$ cat src/rtl/sw_debounce_mmio.sv
`default_nettype none
// ============================================================================
// Module   : sw_debounce_mmio
// Purpose  : Switch-input peripheral for the MiniLab CPU data bus. Raw board
//            switches pass through a two-flop synchronizer, then a per-bit
//            debouncer. The clean value and a sticky change flag are exposed
//            as two memory-mapped registers.
// Ports    : clk        - system clock, rising edge
//            RST        - synchronous active-high reset
//            SW         - raw asynchronous switch levels [NUM_SW]
//            addr       - CPU data address [16]
//            re / we    - CPU read / write strobes
//            wdata      - CPU write data [16]; only bit 0 is used (status clear)
//            rdata      - registered read data, 0 when not selected [16]
//            sw_stable  - debounced switch value [NUM_SW]
//            chg        - sticky flag, set on any sw_stable change
// Map      : BASE_ADDR   : switch data (read only, writes ignored)
//            BASE_ADDR+1 : status {15'h0, chg}; write wdata[0]=1 clears chg
// Config   : DEBOUNCE_BYPASS_EN - when defined, counters are removed and
//            sw_stable follows the synchronizer output every cycle.
// Revision : 1.0 - initial release
// ============================================================================
module sw_debounce_mmio #(
  parameter int          NUM_SW    = 10,
  parameter int          DB_CYCLES = 16,
  parameter int          CNT_W     = $clog2(DB_CYCLES),
  parameter logic [15:0] BASE_ADDR = 16'hC001
) (
  input  logic              clk,
  input  logic              RST,
  input  logic [NUM_SW-1:0] SW,
  input  logic [15:0]       addr,
  input  logic              re,
  input  logic              we,
  input  logic [15:0]       wdata,
  output logic [15:0]       rdata,
  output logic [NUM_SW-1:0] sw_stable,
  output logic              chg
);

  localparam logic [15:0] STAT_ADDR = BASE_ADDR + 16'd1;

  logic [NUM_SW-1:0] s1_q, s1_d;
  logic [NUM_SW-1:0] s2_q, s2_d;
  logic [NUM_SW-1:0] sw_stable_q, sw_stable_d;
  logic              chg_q, chg_d;
  logic [15:0]       rdata_q, rdata_d;
  logic [15:0]       sw_ext;
  logic              stat_clr;

  // Upper write-data bits have no function in this block.
  logic unused_wdata;
  assign unused_wdata = ^wdata[15:1];

`ifndef DEBOUNCE_BYPASS_EN
  localparam logic [CNT_W-1:0] CNT_LAST = CNT_W'(DB_CYCLES - 1);
  logic [CNT_W-1:0] cnt_q [NUM_SW];
  logic [CNT_W-1:0] cnt_d [NUM_SW];
`else
  localparam int unused_cnt_w = CNT_W;
`endif

  always_comb begin
    // Synchronizer: pure flop-to-flop, no logic in between.
    s1_d        = SW;
    s2_d        = s1_q;
    sw_stable_d = sw_stable_q;
`ifndef DEBOUNCE_BYPASS_EN
    cnt_d       = cnt_q;
    for (int i = 0; i < NUM_SW; i++) begin
      if (s2_q[i] == sw_stable_q[i]) begin
        // Any matching cycle restarts the window.
        cnt_d[i] = '0;
      end else if (cnt_q[i] == CNT_LAST) begin
        sw_stable_d[i] = s2_q[i];
        cnt_d[i]       = '0;
      end else begin
        cnt_d[i] = cnt_q[i] + 1'b1;
      end
    end
`else
    sw_stable_d = s2_q;
`endif

    // Change flag: a new change on the same edge beats a software clear.
    stat_clr = we && (addr == STAT_ADDR) && wdata[0];
    chg_d    = chg_q;
    if (sw_stable_d != sw_stable_q) begin
      chg_d = 1'b1;
    end else if (stat_clr) begin
      chg_d = 1'b0;
    end

    // Read mux returns zero when unselected so it can be OR-ed onto the bus.
    // The status read uses chg_q, i.e. the value before any same-cycle clear.
    sw_ext               = '0;
    sw_ext[NUM_SW-1:0]   = sw_stable_q;
    rdata_d              = 16'h0000;
    if (re && (addr == BASE_ADDR)) begin
      rdata_d = sw_ext;
    end else if (re && (addr == STAT_ADDR)) begin
      rdata_d = {15'h0000, chg_q};
    end
  end

  always_ff @(posedge clk) begin
    if (RST) begin
      s1_q        <= '0;
      s2_q        <= '0;
      sw_stable_q <= '0;
      chg_q       <= 1'b0;
      rdata_q     <= 16'h0000;
`ifndef DEBOUNCE_BYPASS_EN
      for (int i = 0; i < NUM_SW; i++) begin
        cnt_q[i] <= '0;
      end
`endif
    end else begin
      s1_q        <= s1_d;
      s2_q        <= s2_d;
      sw_stable_q <= sw_stable_d;
      chg_q       <= chg_d;
      rdata_q     <= rdata_d;
`ifndef DEBOUNCE_BYPASS_EN
      for (int i = 0; i < NUM_SW; i++) begin
        cnt_q[i] <= cnt_d[i];
      end
`endif
    end
  end

  assign sw_stable = sw_stable_q;
  assign chg       = chg_q;
  assign rdata     = rdata_q;

endmodule
`default_nettype wire

$ cat config.mk
export PLATFORM = asap7
export DESIGN_NAME = sw_debounce_mmio
export DESIGN_NICKNAME = d
export VERILOG_FILES = /design/src/rtl/sw_debounce_mmio.sv
export SDC_FILE = /design/constraint.sdc
export NUM_CORES = 1
export LEC_CHECK = 0
export BUFFER_PORTS_ARGS = -buffer_cell BUFx2_ASAP7_75t_R
export CAP_MARGIN = 30
export CORE_MARGIN = 1.5
export CORE_UTILIZATION = 49
export CORNER = WC
export DETAILED_ROUTE_END_ITERATION = 6
export PLACE_DENSITY = 0.73
export RECOVER_POWER = 100
export SYNTH_ARGS = -nofsm -noshare
export SYNTH_HDL_FRONTEND = slang
export SYNTH_SLANG_ARGS = --single-unit
$ cat constraint.sdc
# times in ps, capacitances in fF
create_clock -name clk -period 610 [get_ports clk]
set_input_delay 122 -clock clk [delete_from_list [all_inputs] [get_ports clk]]
set_output_delay 122 -clock clk [all_outputs]
set_load 0.5 [all_outputs]
==> reports/metrics.yaml, run 1 <==
run_status:
  outcome: "finished, final reports clean"
setup_path:
  crit_type: "input port to register"
  arrival_ps: 476
  critPathLaunchType: "input port"
  rr_worst_depth: 4
  critPathCaptureType: "register"
  required_ps: 678
  endpoint: "rdata[7]"
  r2r-start: "cnt_q[24]"
  crit_fanout: 9
  path_cells: "BUFx2, OR4x1, OR5x1, OR5x1, BUFx2, NOR2x2"
  critPathLaunch: "addr[11]"
  r2r_end: "chg"
  reg2reg_slack_ps: 284
  max_stage_delay_ps: 93
  slowest_stage: "OR5x1"
power:
  ir_drop_uv: 1420
  leakagePower_nw: 639
  p_per_area_nw_per_um2: 3860
route:
  post_drt_wl_per_cell_um: 1.45
  ant_nets: 0
  drt_pre_antenna_iters: 2
  vias_per_cell: 5.73
  post-route-drc-count: 0
  wl_um: 643
  vias: 2542
  drtIter0Drc: 91
final_layout:
  drive_gt1_share_pct: 38.2
  multi_input_area_um2: 19.1
  final_cell_mix: "DFFHQNx1 (81), BUFx2 (65), INVx1 (38)"
  syn_to_final_growth_pct: 13.1
  num-fill-cells: 473
  finalInstanceArea_um2: 52.1
  regArea_um2: 23.6
  instances_no_fill: 444
  utilization_pct: 57.0
  fin_nets: 415
  final_common_cell: "DFFHQNx1"
  n_antenna_cell: 0
logic_synthesis:
  synthCells: 320
  yosysTopAreaCell: "DFFHQNx1"
  synth_area_um2: 46.0
  yosysSeqAreaShare_pct: 51.3
  ys_warn_count: 1
  synth_top_area_share_pct: 51.3
  avgSynthCellArea_um2: 0.144
  synthFlopType: "DFFHQNx1"
  synthTopCellsByArea: "DFFHQNx1 (51%), AND2x2 (5.7%), NAND2x1 (4.2%)"
  ys_ff_latch: 81
  ys_types: 22
  async_reset_ff_share_pct: 0
place:
  dp_hpwl_um: 496
  dp_slack_ps: 103
  dp.cells: 428
  placed_area_um2: 50.6
  portBuffers: 51
  gp_congestion: 0.511
timing:
  rsz0062_at_grt: "false"
  hold_violations: 0
  skew_ps: 9.48
  fin_crit_ps: 408
  post-route-period-util_pct: 66.9
  finalSetupTns_ps: 0
  layout_setup_ws_ps: 202
  tightest_slew_ps: 170
  slew_viol_final: 0
  slew_headroom_pct: 46.9
  setup_viol: 0
  clock.fmax_mhz: 2450
clocking:
  htreeDepth: 3
  numCtsBuffers: 9
  cts_resized: 0
  cts.sinks: 81
  tritoncts: "built"
  insertion_delay_ps: 96
  ctsHoldBuffers: 0
  path_clk_slew_ps: 57
  post-cts-setup-buffers: 0
  clockBufferDepth: 2
  cts_root_buf: "BUFx2"
global_route:
  first_global_vias: 2501
  grt_overflow_total: 0
  grt_max_degree: 22
  grt_pass1_wl_um: 1070
  grtUsageTotal_pct: 5.04
floorplanning:
  ios: 73
  die_x_um: 12.7
  die_area_um2: 161
  start_util_pct: 50.4
  die_h_um: 12.7
  rows: 35
  coreArea_um2: 91.3
run:
  drv_cap: 0
hold_path:
  hold_class: "input port to register"
-- power by group --
part | internal (mW) | total (mW) | switching, mW
registers | 0.124 | 0.126 | 0.00144
logic | 0.00504 | 0.00931 | 0.00386
clock network | 0.0269 | 0.0658 | 0.0389
-- synth_stat cells, types with 2 or more instances --
library cell and n:
DFFHQNx1 81, INVx1 38, AND2x2 30, NAND2x1 22, AND3x1 20, BUFx2 20, NOR2x1 20, OR3x1 14
OR4x1 13, OA211x2 10, OAI21x1 10, XNOR2x2 10, XOR2x2 10, NOR2x2 9, OAI22x1 3, OA22x2 2
OA31x2 2, OR5x1 2
-- through the flow --
| stage | power, mW | hold slack (ps) |
|---|---|---|
| finish | 0.201 | 45.5 |
| global route | 0.207 | 33.0 |
| CTS | 0.202 | 40.8 |
| detailed placement | 0.141 | 72.2 |
| global placement | 0.141 | 72.1 |
| floorplan | 0.138 | 71.7 |
-- critical path: cells and delay by family --
kind	cells	cell delay, ps
buffers and inverters	2	103
AND/OR/NAND/NOR	4	247
-- state kept, by name (all words and copies together), names as in the netlist --
| name | count |
|---|---|
| chg | 1 |
| cnt_q | 40 |
| rdata | 10 |
| s1_q | 10 |
| s2_q | 10 |
| sw_stable | 10 |
-- final cells by class --
| class | instances | share of cell area [%] |
|---|---|---|
| well taps | 70 | 3.92 |
| flip-flops and latches | 81 | 45.4 |
| repair buffers | 54 | 7.56 |
| clock buffers | 15 | 2.61 |
| multi-input cells | 179 | 36.7 |
| inverters | 38 | 3.19 |
| clock inverters | 1 | 0.140 |
| tie cells | 6 | 0.504 |
-- cell families (layout without fill, tap and decap cells) --
family	Yosys count	count (layout)	share of synthesized area, %
XOR/XNOR	20	20	6.97
AO/OA/AOI/OAI	28	28	7.79
AND/OR/NAND/NOR	131	131	26.7
buffers and inverters	59	108	7.10
flip-flops	81	81	51.3
other	1	6	0.0950
-- routing by layer --
layer | up-vias | share of wire, % | wire length (um) | track usage [%]
M5 | 0 | 7.6 | 49 | 3.14
M4 | 52 | 6.7 | 43 | 2.10
M6 | 0 | 0 | 0 | 0
M7 | - | 0 | 0 | 0
M2 | 1295 | 40 | 259 | 10.2
M1 | 1107 | - | - | -
M3 | 88 | 45 | 290 | 9.45
-- worst min path at each step --
| stage | start | endpoint | slack (ps) | cells past startpoint |
|---|---|---|---|---|
| CTS | SW[3] | s1_q[3] | 41 | 2 |
| detailed placement | s1_q[3] | s2_q[3] | 72 | 1 |
| global placement | s1_q[2] | s2_q[2] | 72 | 1 |
| global route | SW[3] | s1_q[3] | 33 | 2 |
| floorplan | s1_q[0] | s2_q[0] | 72 | 1 |
| finish | SW[3] | s1_q[3] | 45 | 2 |
No activity file was read; power rests on OpenSTA's default activity.
==> inputs of run 2 (changes only) <==
ABC_AREA = 1   (was unset)
PLACE_DENSITY = 0.76   (was 0.73)
clock period = 330 ps   (was 610 ps; I/O delays follow)
==> run 2 against run 1 <==
Highest routed layer unchanged. The flow now finishes with violations (negative setup slack). Cell area is 10% higher. Critical path depth is 3 lower. First-iteration DRC count shrank 12%.
==> reports/metrics.yaml, run 2 <==
run_status:
  outcome: "complete, but fails checks"
  failed_checks: "negative setup slack"
hold_path:
  hold_class: "input port to register"
setup_path:
  crit_type: "register to output port"
  reg2reg_slack_ps: 9  # -275 ps
  crit_family: "flip-flops"
  path_cells: "BUFx3, INVx2, BUFx3"
  endpoint: "sw_stable[0]"
  r2r_end: "chg"
  rr_worst_depth: 7  # +3
  slowest_stage: "DFFHQNx1"
  critPathLaunch: "sw_stable[0]"
  r2r-start: "sw_stable[4]"
  crit_buf_inv: 3  # +1
  arrival_ps: 265  # -210 ps
  crit_fanout: 2  # -7
  cp.depth: 3  # -3
  critPathLaunchType: "register"
  required_ps: 264  # -414 ps
  path_common_cell: "BUFx3"
  critPathCaptureType: "output port"
  max_stage_delay_ps: 96  # +3 ps
floorplanning:
  ios: 73  # unchanged
  die_h_um: 12.9  # +1.4%
  start_util_pct: 50.0  # -0.39 points
  die_area_um2: 166  # +2.9%
  rows: 36  # +2.9%
  coreArea_um2: 95.5  # +4.6%
  die_x_um: 12.9  # +1.4%
global_route:
  grt_max_degree: 18  # -18%
  grt_pass1_wl_um: 1180  # +10%
  grtUsageTotal_pct: 5.44  # +0.40 points
  first_global_vias: 2840  # +14%
  grt_overflow_total: 0  # unchanged
place:
  portBuffers: 51  # unchanged
  gp_congestion: 0.521  # +1.9%
  dp_hpwl_um: 547  # +10%
final_layout:
  n_antenna_cell: 0  # unchanged
  largest_register: "cnt_q"
  fin_nets: 508  # +22%
  largest_reg_flops: 40  # unchanged
  drive_gt1_share_pct: 36.1  # -2.2 points
  final_common_cell: "BUFx2"
  final_cell_mix: "BUFx2 (87), NOR2x1 (82), DFFHQNx1 (81)"
  syn_to_final_growth_pct: 20.0
logic_synthesis:
  yosysTopAreaCell: "DFFHQNx1"
  ys_types: 25  # +14%
  synth_area_um2: 47.8  # +3.8%
  yosysSeqAreaShare_pct: 49.5  # -1.9 points
  async_reset_ff_share_pct: 0  # unchanged
  synth_top_area_share_pct: 49.5  # -1.9 points
  synthCells: 365  # +14%
  synth_commonest_cells: "NOR2x1 (82), DFFHQNx1 (81), INVx1 (56)"
  avgSynthCellArea_um2: 0.131  # -9.0%
  ys_ff_latch: 81  # unchanged
  synthTopCellsByArea: "DFFHQNx1 (49%), NOR2x1 (15%), INVx1 (5.1%)"
  yosysMostFrequentCell: "NOR2x1"
  synthFlopType: "DFFHQNx1"
  ys_warn_count: 1  # unchanged
timing:
  rsz0062_at_grt: "true"
  post-route-period-util_pct: 100
  setup_viol: 1  # +1
  skew_ps: 10.5  # +1.05 ps
  clock.fmax_mhz: 3020
  tightest_slew_ps: 195  # +25.3 ps
  slew_viol_final: 0  # unchanged
  layout_setup_ws_ps: -1.37  # -203 ps
  hold_violations: 0  # unchanged
  whs_ps: 7.26  # -38.2 ps
  fin_crit_ps: 331
  slew_headroom_pct: 39.0  # -7.9 points
  finalSetupTns_ps: -1.37  # -1.37 ps
route:
  post-route-drc-count: 0  # unchanged
  wl_um: 714  # +11%
  post_drt_wl_per_cell_um: 1.33  # -8.4%
  drtIter0Drc: 80  # -12%
  vias: 2879  # +13%
  vias_per_cell: 5.35  # -6.5%
  drt_pre_antenna_iters: 3  # +1
  ant_nets: 0  # unchanged
clocking:
  numCtsBuffers: 9  # unchanged
  insertion_delay_ps: 99  # +3 ps
  cts_root_buf: "BUFx2"
  path_clk_slew_ps: 60  # +3 ps
  tritoncts: "built"
  htreeDepth: 3  # unchanged
  cts.sinks: 81  # unchanged
  clockBufferDepth: 2  # unchanged
power:
  p_per_area_nw_per_um2: 6220  # +61%
  leakagePower_nw: 719  # +12%
  power_mw: 0.356  # +77%
  ir_drop_uv: 2190  # +54%
run:
  drv_cap: 0  # unchanged
run 2: cells by family (layout without fill, tap and decap cells):
logic type / Yosys count / after routing / synth area share (%)
buffers and inverters: 69 / 165 / 7.17
XOR/XNOR: 11 / 11 / 3.72
AO/OA/AOI/OAI: 45 / 45 / 9.65
AND/OR/NAND/NOR: 158 / 158 / 29.9
other: 1 / 6 / 0.0916
flip-flops: 81 / 81 / 49.5
run 2: per-layer routing:
layer / wire [um] / track usage [%] / part of all wire (%) / up-vias
M1: - / - / - / 1284
M2: 280 / 10.7 / 39 / 1444
M3: 334 / 10.8 / 47 / 112
M4: 62 / 2.41 / 8.7 / 39
M5: 37 / 2.85 / 5.2 / 0
M6: 0 / 0 / 0 / 0
M7: 0 / 0 / 0 / -
run 2: how the worst min path moves through the flow:
stage,startpoint,end,cells past startpoint
final,we,chg,4
after global routing,we,chg,4
after CTS,wdata[0],chg,4
after detailed placement,s1_q[9],s2_q[9],1
after global placement,s1_q[3],s2_q[3],1
after floorplan,s1_q[0],s2_q[0],1
run 2: stage by stage:
| step | utilization [%] | std cells | setup slack (ps) | cell area (um2) |
|---|---|---|---|---|
| final | 60.0 | 538 | -1.37 | 57.3 |
| after floorplan | - | 370 | 42.5 | 48.0 |
| after detailed placement | 56.3 | 492 | 30.5 | 53.8 |
| after CTS | 59.5 | 531 | 0.232 | 56.9 |
| after global placement | 56.3 | 492 | 33.6 | 53.8 |
| after global routing | 60.0 | 538 | -14.3 | 57.3 |
run 2: cell type report:
class	count	area, um2
Clock buffer	12	0.875
Fill cell	510	38.2
Timing Repair Buffer	93	7.10
Clock inverter	3	0.219
Sequential cell	81	23.6
Tie cell	6	0.262
Tap cell	72	2.10
Inverter	57	2.62
Multi-Input combinational cell	214	20.5
run 2: power by group:
group / total, mW / switching, mW / internal [mW]
clock: 0.104 / 0.0721 / 0.0314
combinational: 0.0201 / 0.00850 / 0.0111
sequential: 0.232 / 0.00237 / 0.230
run 2: worst min-delay path, stage by stage:
cell	delay (ps)
BUFx2	20
NAND2x1	14
OAI21x1	20
AOI21x1	13
run 2: repair_timing:
item,4_1_cts,5_1_grt
setup buffers,14,6
hold endpoints to repair,10,1
gates resized for setup,13,13
hold buffers,10,1
endpoints found under the setup margin,9,12
==> inputs of run 3 (changes only) <==
CORE_UTILIZATION = 50   (was 49)
PLACE_DENSITY = 0.77   (was 0.76)
RECOVER_POWER = 25   (was 100)
==> run 3 against run 2 <==
The run now ends clean. Core utilization rose by 2.9 points. Global-route usage increased by 0.12 points. Worst setup slack improved by 4.7 ps. Hold slack worse by 2.6 ps. Count of clock-buffer cells in the layout increased by 1. Fmax rose by 1.4%. Routed wire length grew 1.5%. Final cell count down 0.56%. Combinational power about the same. Register-to-register slack gained 3 ps.
==> reports/metrics.yaml, run 3 (synthesis results as in run 2) <==
setup_path:
  critPathLaunchType: "register"
  required_ps: 264  # about the same
  arrival_ps: 261  # -5 ps
  path_cells: "BUFx3, INVx2, BUFx3"
  max_stage_delay_ps: 91  # -4 ps
  slowest_stage: "DFFHQNx1"
  critPathLaunch: "sw_stable[5]"
  critPathCaptureType: "output port"
  crit_fanout: 3  # +1
  crit_buf_inv: 3  # unchanged
  crit_family: "flip-flops"
  r2r-start: "sw_stable[3]"
  crit_type: "register to output port"
  path_common_cell: "BUFx3"
final_layout:
  largest_reg_flops: 40  # unchanged
  n_antenna_cell: 0  # unchanged
  largest_register: "cnt_q"
  final_cell_mix: "BUFx2 (84), NOR2x1 (82), DFFHQNx1 (81)"
  final_common_cell: "BUFx2"
  drive_gt1_share_pct: 36.1  # +0.078 points
  syn_to_final_growth_pct: 20.9
  utilization_pct: 62.9  # +2.9 points
  fin_nets: 506  # -0.39%
  num-fill-cells: 470  # -7.8%
power:
  leakagePower_nw: 729  # +1.4%
  p_per_area_nw_per_um2: 6800  # +9.5%
  power_mw: 0.393  # +10%
  ir_drop_uv: 2890  # +32%
route:
  drtIter0Drc: 74  # -7.5%
  post-route-drc-count: 0  # unchanged
  vias: 2948  # +2.4%
  post_drt_wl_per_cell_um: 1.36  # +2.1%
  drt_pre_antenna_iters: 2  # -1
  vias_per_cell: 5.51  # +3.0%
  wl_um: 725  # +1.5%
  ant_nets: 0  # unchanged
floorplanning:
  die_area_um2: 163  # -1.5%
  start_util_pct: 52.0  # +2.0 points
  rows: 35  # -2.8%
  die_x_um: 12.8  # -0.78%
  ios: 73  # unchanged
  coreArea_um2: 91.9  # -3.8%
  die_h_um: 12.8  # -0.78%
place:
  dp_slack_ps: 30.5  # -0.0166 ps
  dp_hpwl_um: 566  # +3.5%
  gp_congestion: 0.521  # +0.15%
  portBuffers: 51  # unchanged
timing:
  tightest_slew_ps: 205  # +10.1 ps
  post-route-period-util_pct: 99.0  # -1.4 points
  rsz0062_at_grt: "true"
  slew_viol_final: 0  # unchanged
  layout_setup_ws_ps: 3.30  # +4.67 ps
  fin_crit_ps: 327  # -4.67 ps
  clock.fmax_mhz: 3060  # +1.4%
  hold_violations: 0  # unchanged
  setup_viol: 0  # -1
  whs_ps: 4.69  # -2.57 ps
  skew_ps: 9.70  # -0.832 ps
  slew_headroom_pct: 35.8  # -3.1 points
clocking:
  path_clk_slew_ps: 58  # -2 ps
  htreeDepth: 3  # unchanged
  cts_root_buf: "BUFx2"
  insertion_delay_ps: 98  # about the same
  cts.sinks: 81  # unchanged
  clockBufferDepth: 2  # unchanged
  tritoncts: "built"
  numCtsBuffers: 9  # unchanged
hold_path:
  hold_class: "input port to register"
  worstHoldStart: "wdata[0]"
global_route:
  grt_overflow_total: 0  # unchanged
  grt_pass1_wl_um: 1210  # +2.3%
  first_global_vias: 2988  # +5.2%
  grtUsageTotal_pct: 5.56  # +0.12 points
  grt_max_degree: 23  # +5
run:
  drv_cap: 0  # unchanged
run_status:
  outcome: "finished, final reports clean"
-- run 3: timing repair --
action | in CTS | in global routing
resized for setup | 13 | 13
endpoints found under the setup margin | 10 | 10
hold endpoints to repair | 10 | 1
pin swaps | 0 | 1
hold buffers | 10 | 1
setup buffers | 17 | 0
-- run 3: worst register-to-register path, stage by stage, from the launching register on --
cell      delay [ps]
DFFHQNx1          92
BUFx2             34
XNOR2x2           55
NOR2x1            21
NOR2x1            26
NAND3x1           25
NOR2x1            23
AOI21x1           18
-- run 3: worst paths after layout --
check                                    end  depth (start not counted)  slack, ps
worst max register to register           chg                          7         12
worst min-delay path                     chg                          4          5
worst max-delay path            sw_stable[5]                          3          3
worst min register to register       s2_q[7]                          1         63
-- run 3: area by class of cell --
cell class / count / area [um2] / area share, %
flip-flops and latches: 81 / 23.6 / 40.9
repair buffers: 91 / 6.88 / 11.9
clock inverters: 3 / 0.219 / 0.379
well taps: 70 / 2.04 / 3.53
tie cells: 6 / 0.262 / 0.454
clock buffers: 13 / 1.49 / 2.58
inverters: 57 / 2.62 / 4.54
multi-input cells: 214 / 20.6 / 35.7
-- run 3: per-stage QoR --
step           setup TNS [ps]  area, um2  cells
6_report                    0       57.8    535
5_1_grt                 -81.6       57.8    535
4_1_cts                     0       57.6    534
3_5_place_dp                0       53.8    491
3_3_place_gp                0       53.8    491
2_1_floorplan               0       48.0    370
-- run 3: report_power, final --
part | internal [mW] | switching [mW] | leakage [nW]
Combinational | 0.0110 | 0.00857 | 491
Clock | 0.0649 | 0.0753 | 28.6
Sequential | 0.230 | 0.00240 | 209
Total | 0.306 | 0.0863 | 729
-- run 3: layer usage --
layer	global-route usage, %	up-vias	wire length (um)
M7	0	-	0
M6	0	0	0
M5	2.71	0	43
M4	2.32	42	49
M3	10.9	102	335
M2	11.4	1523	296
M1	-	1281	-
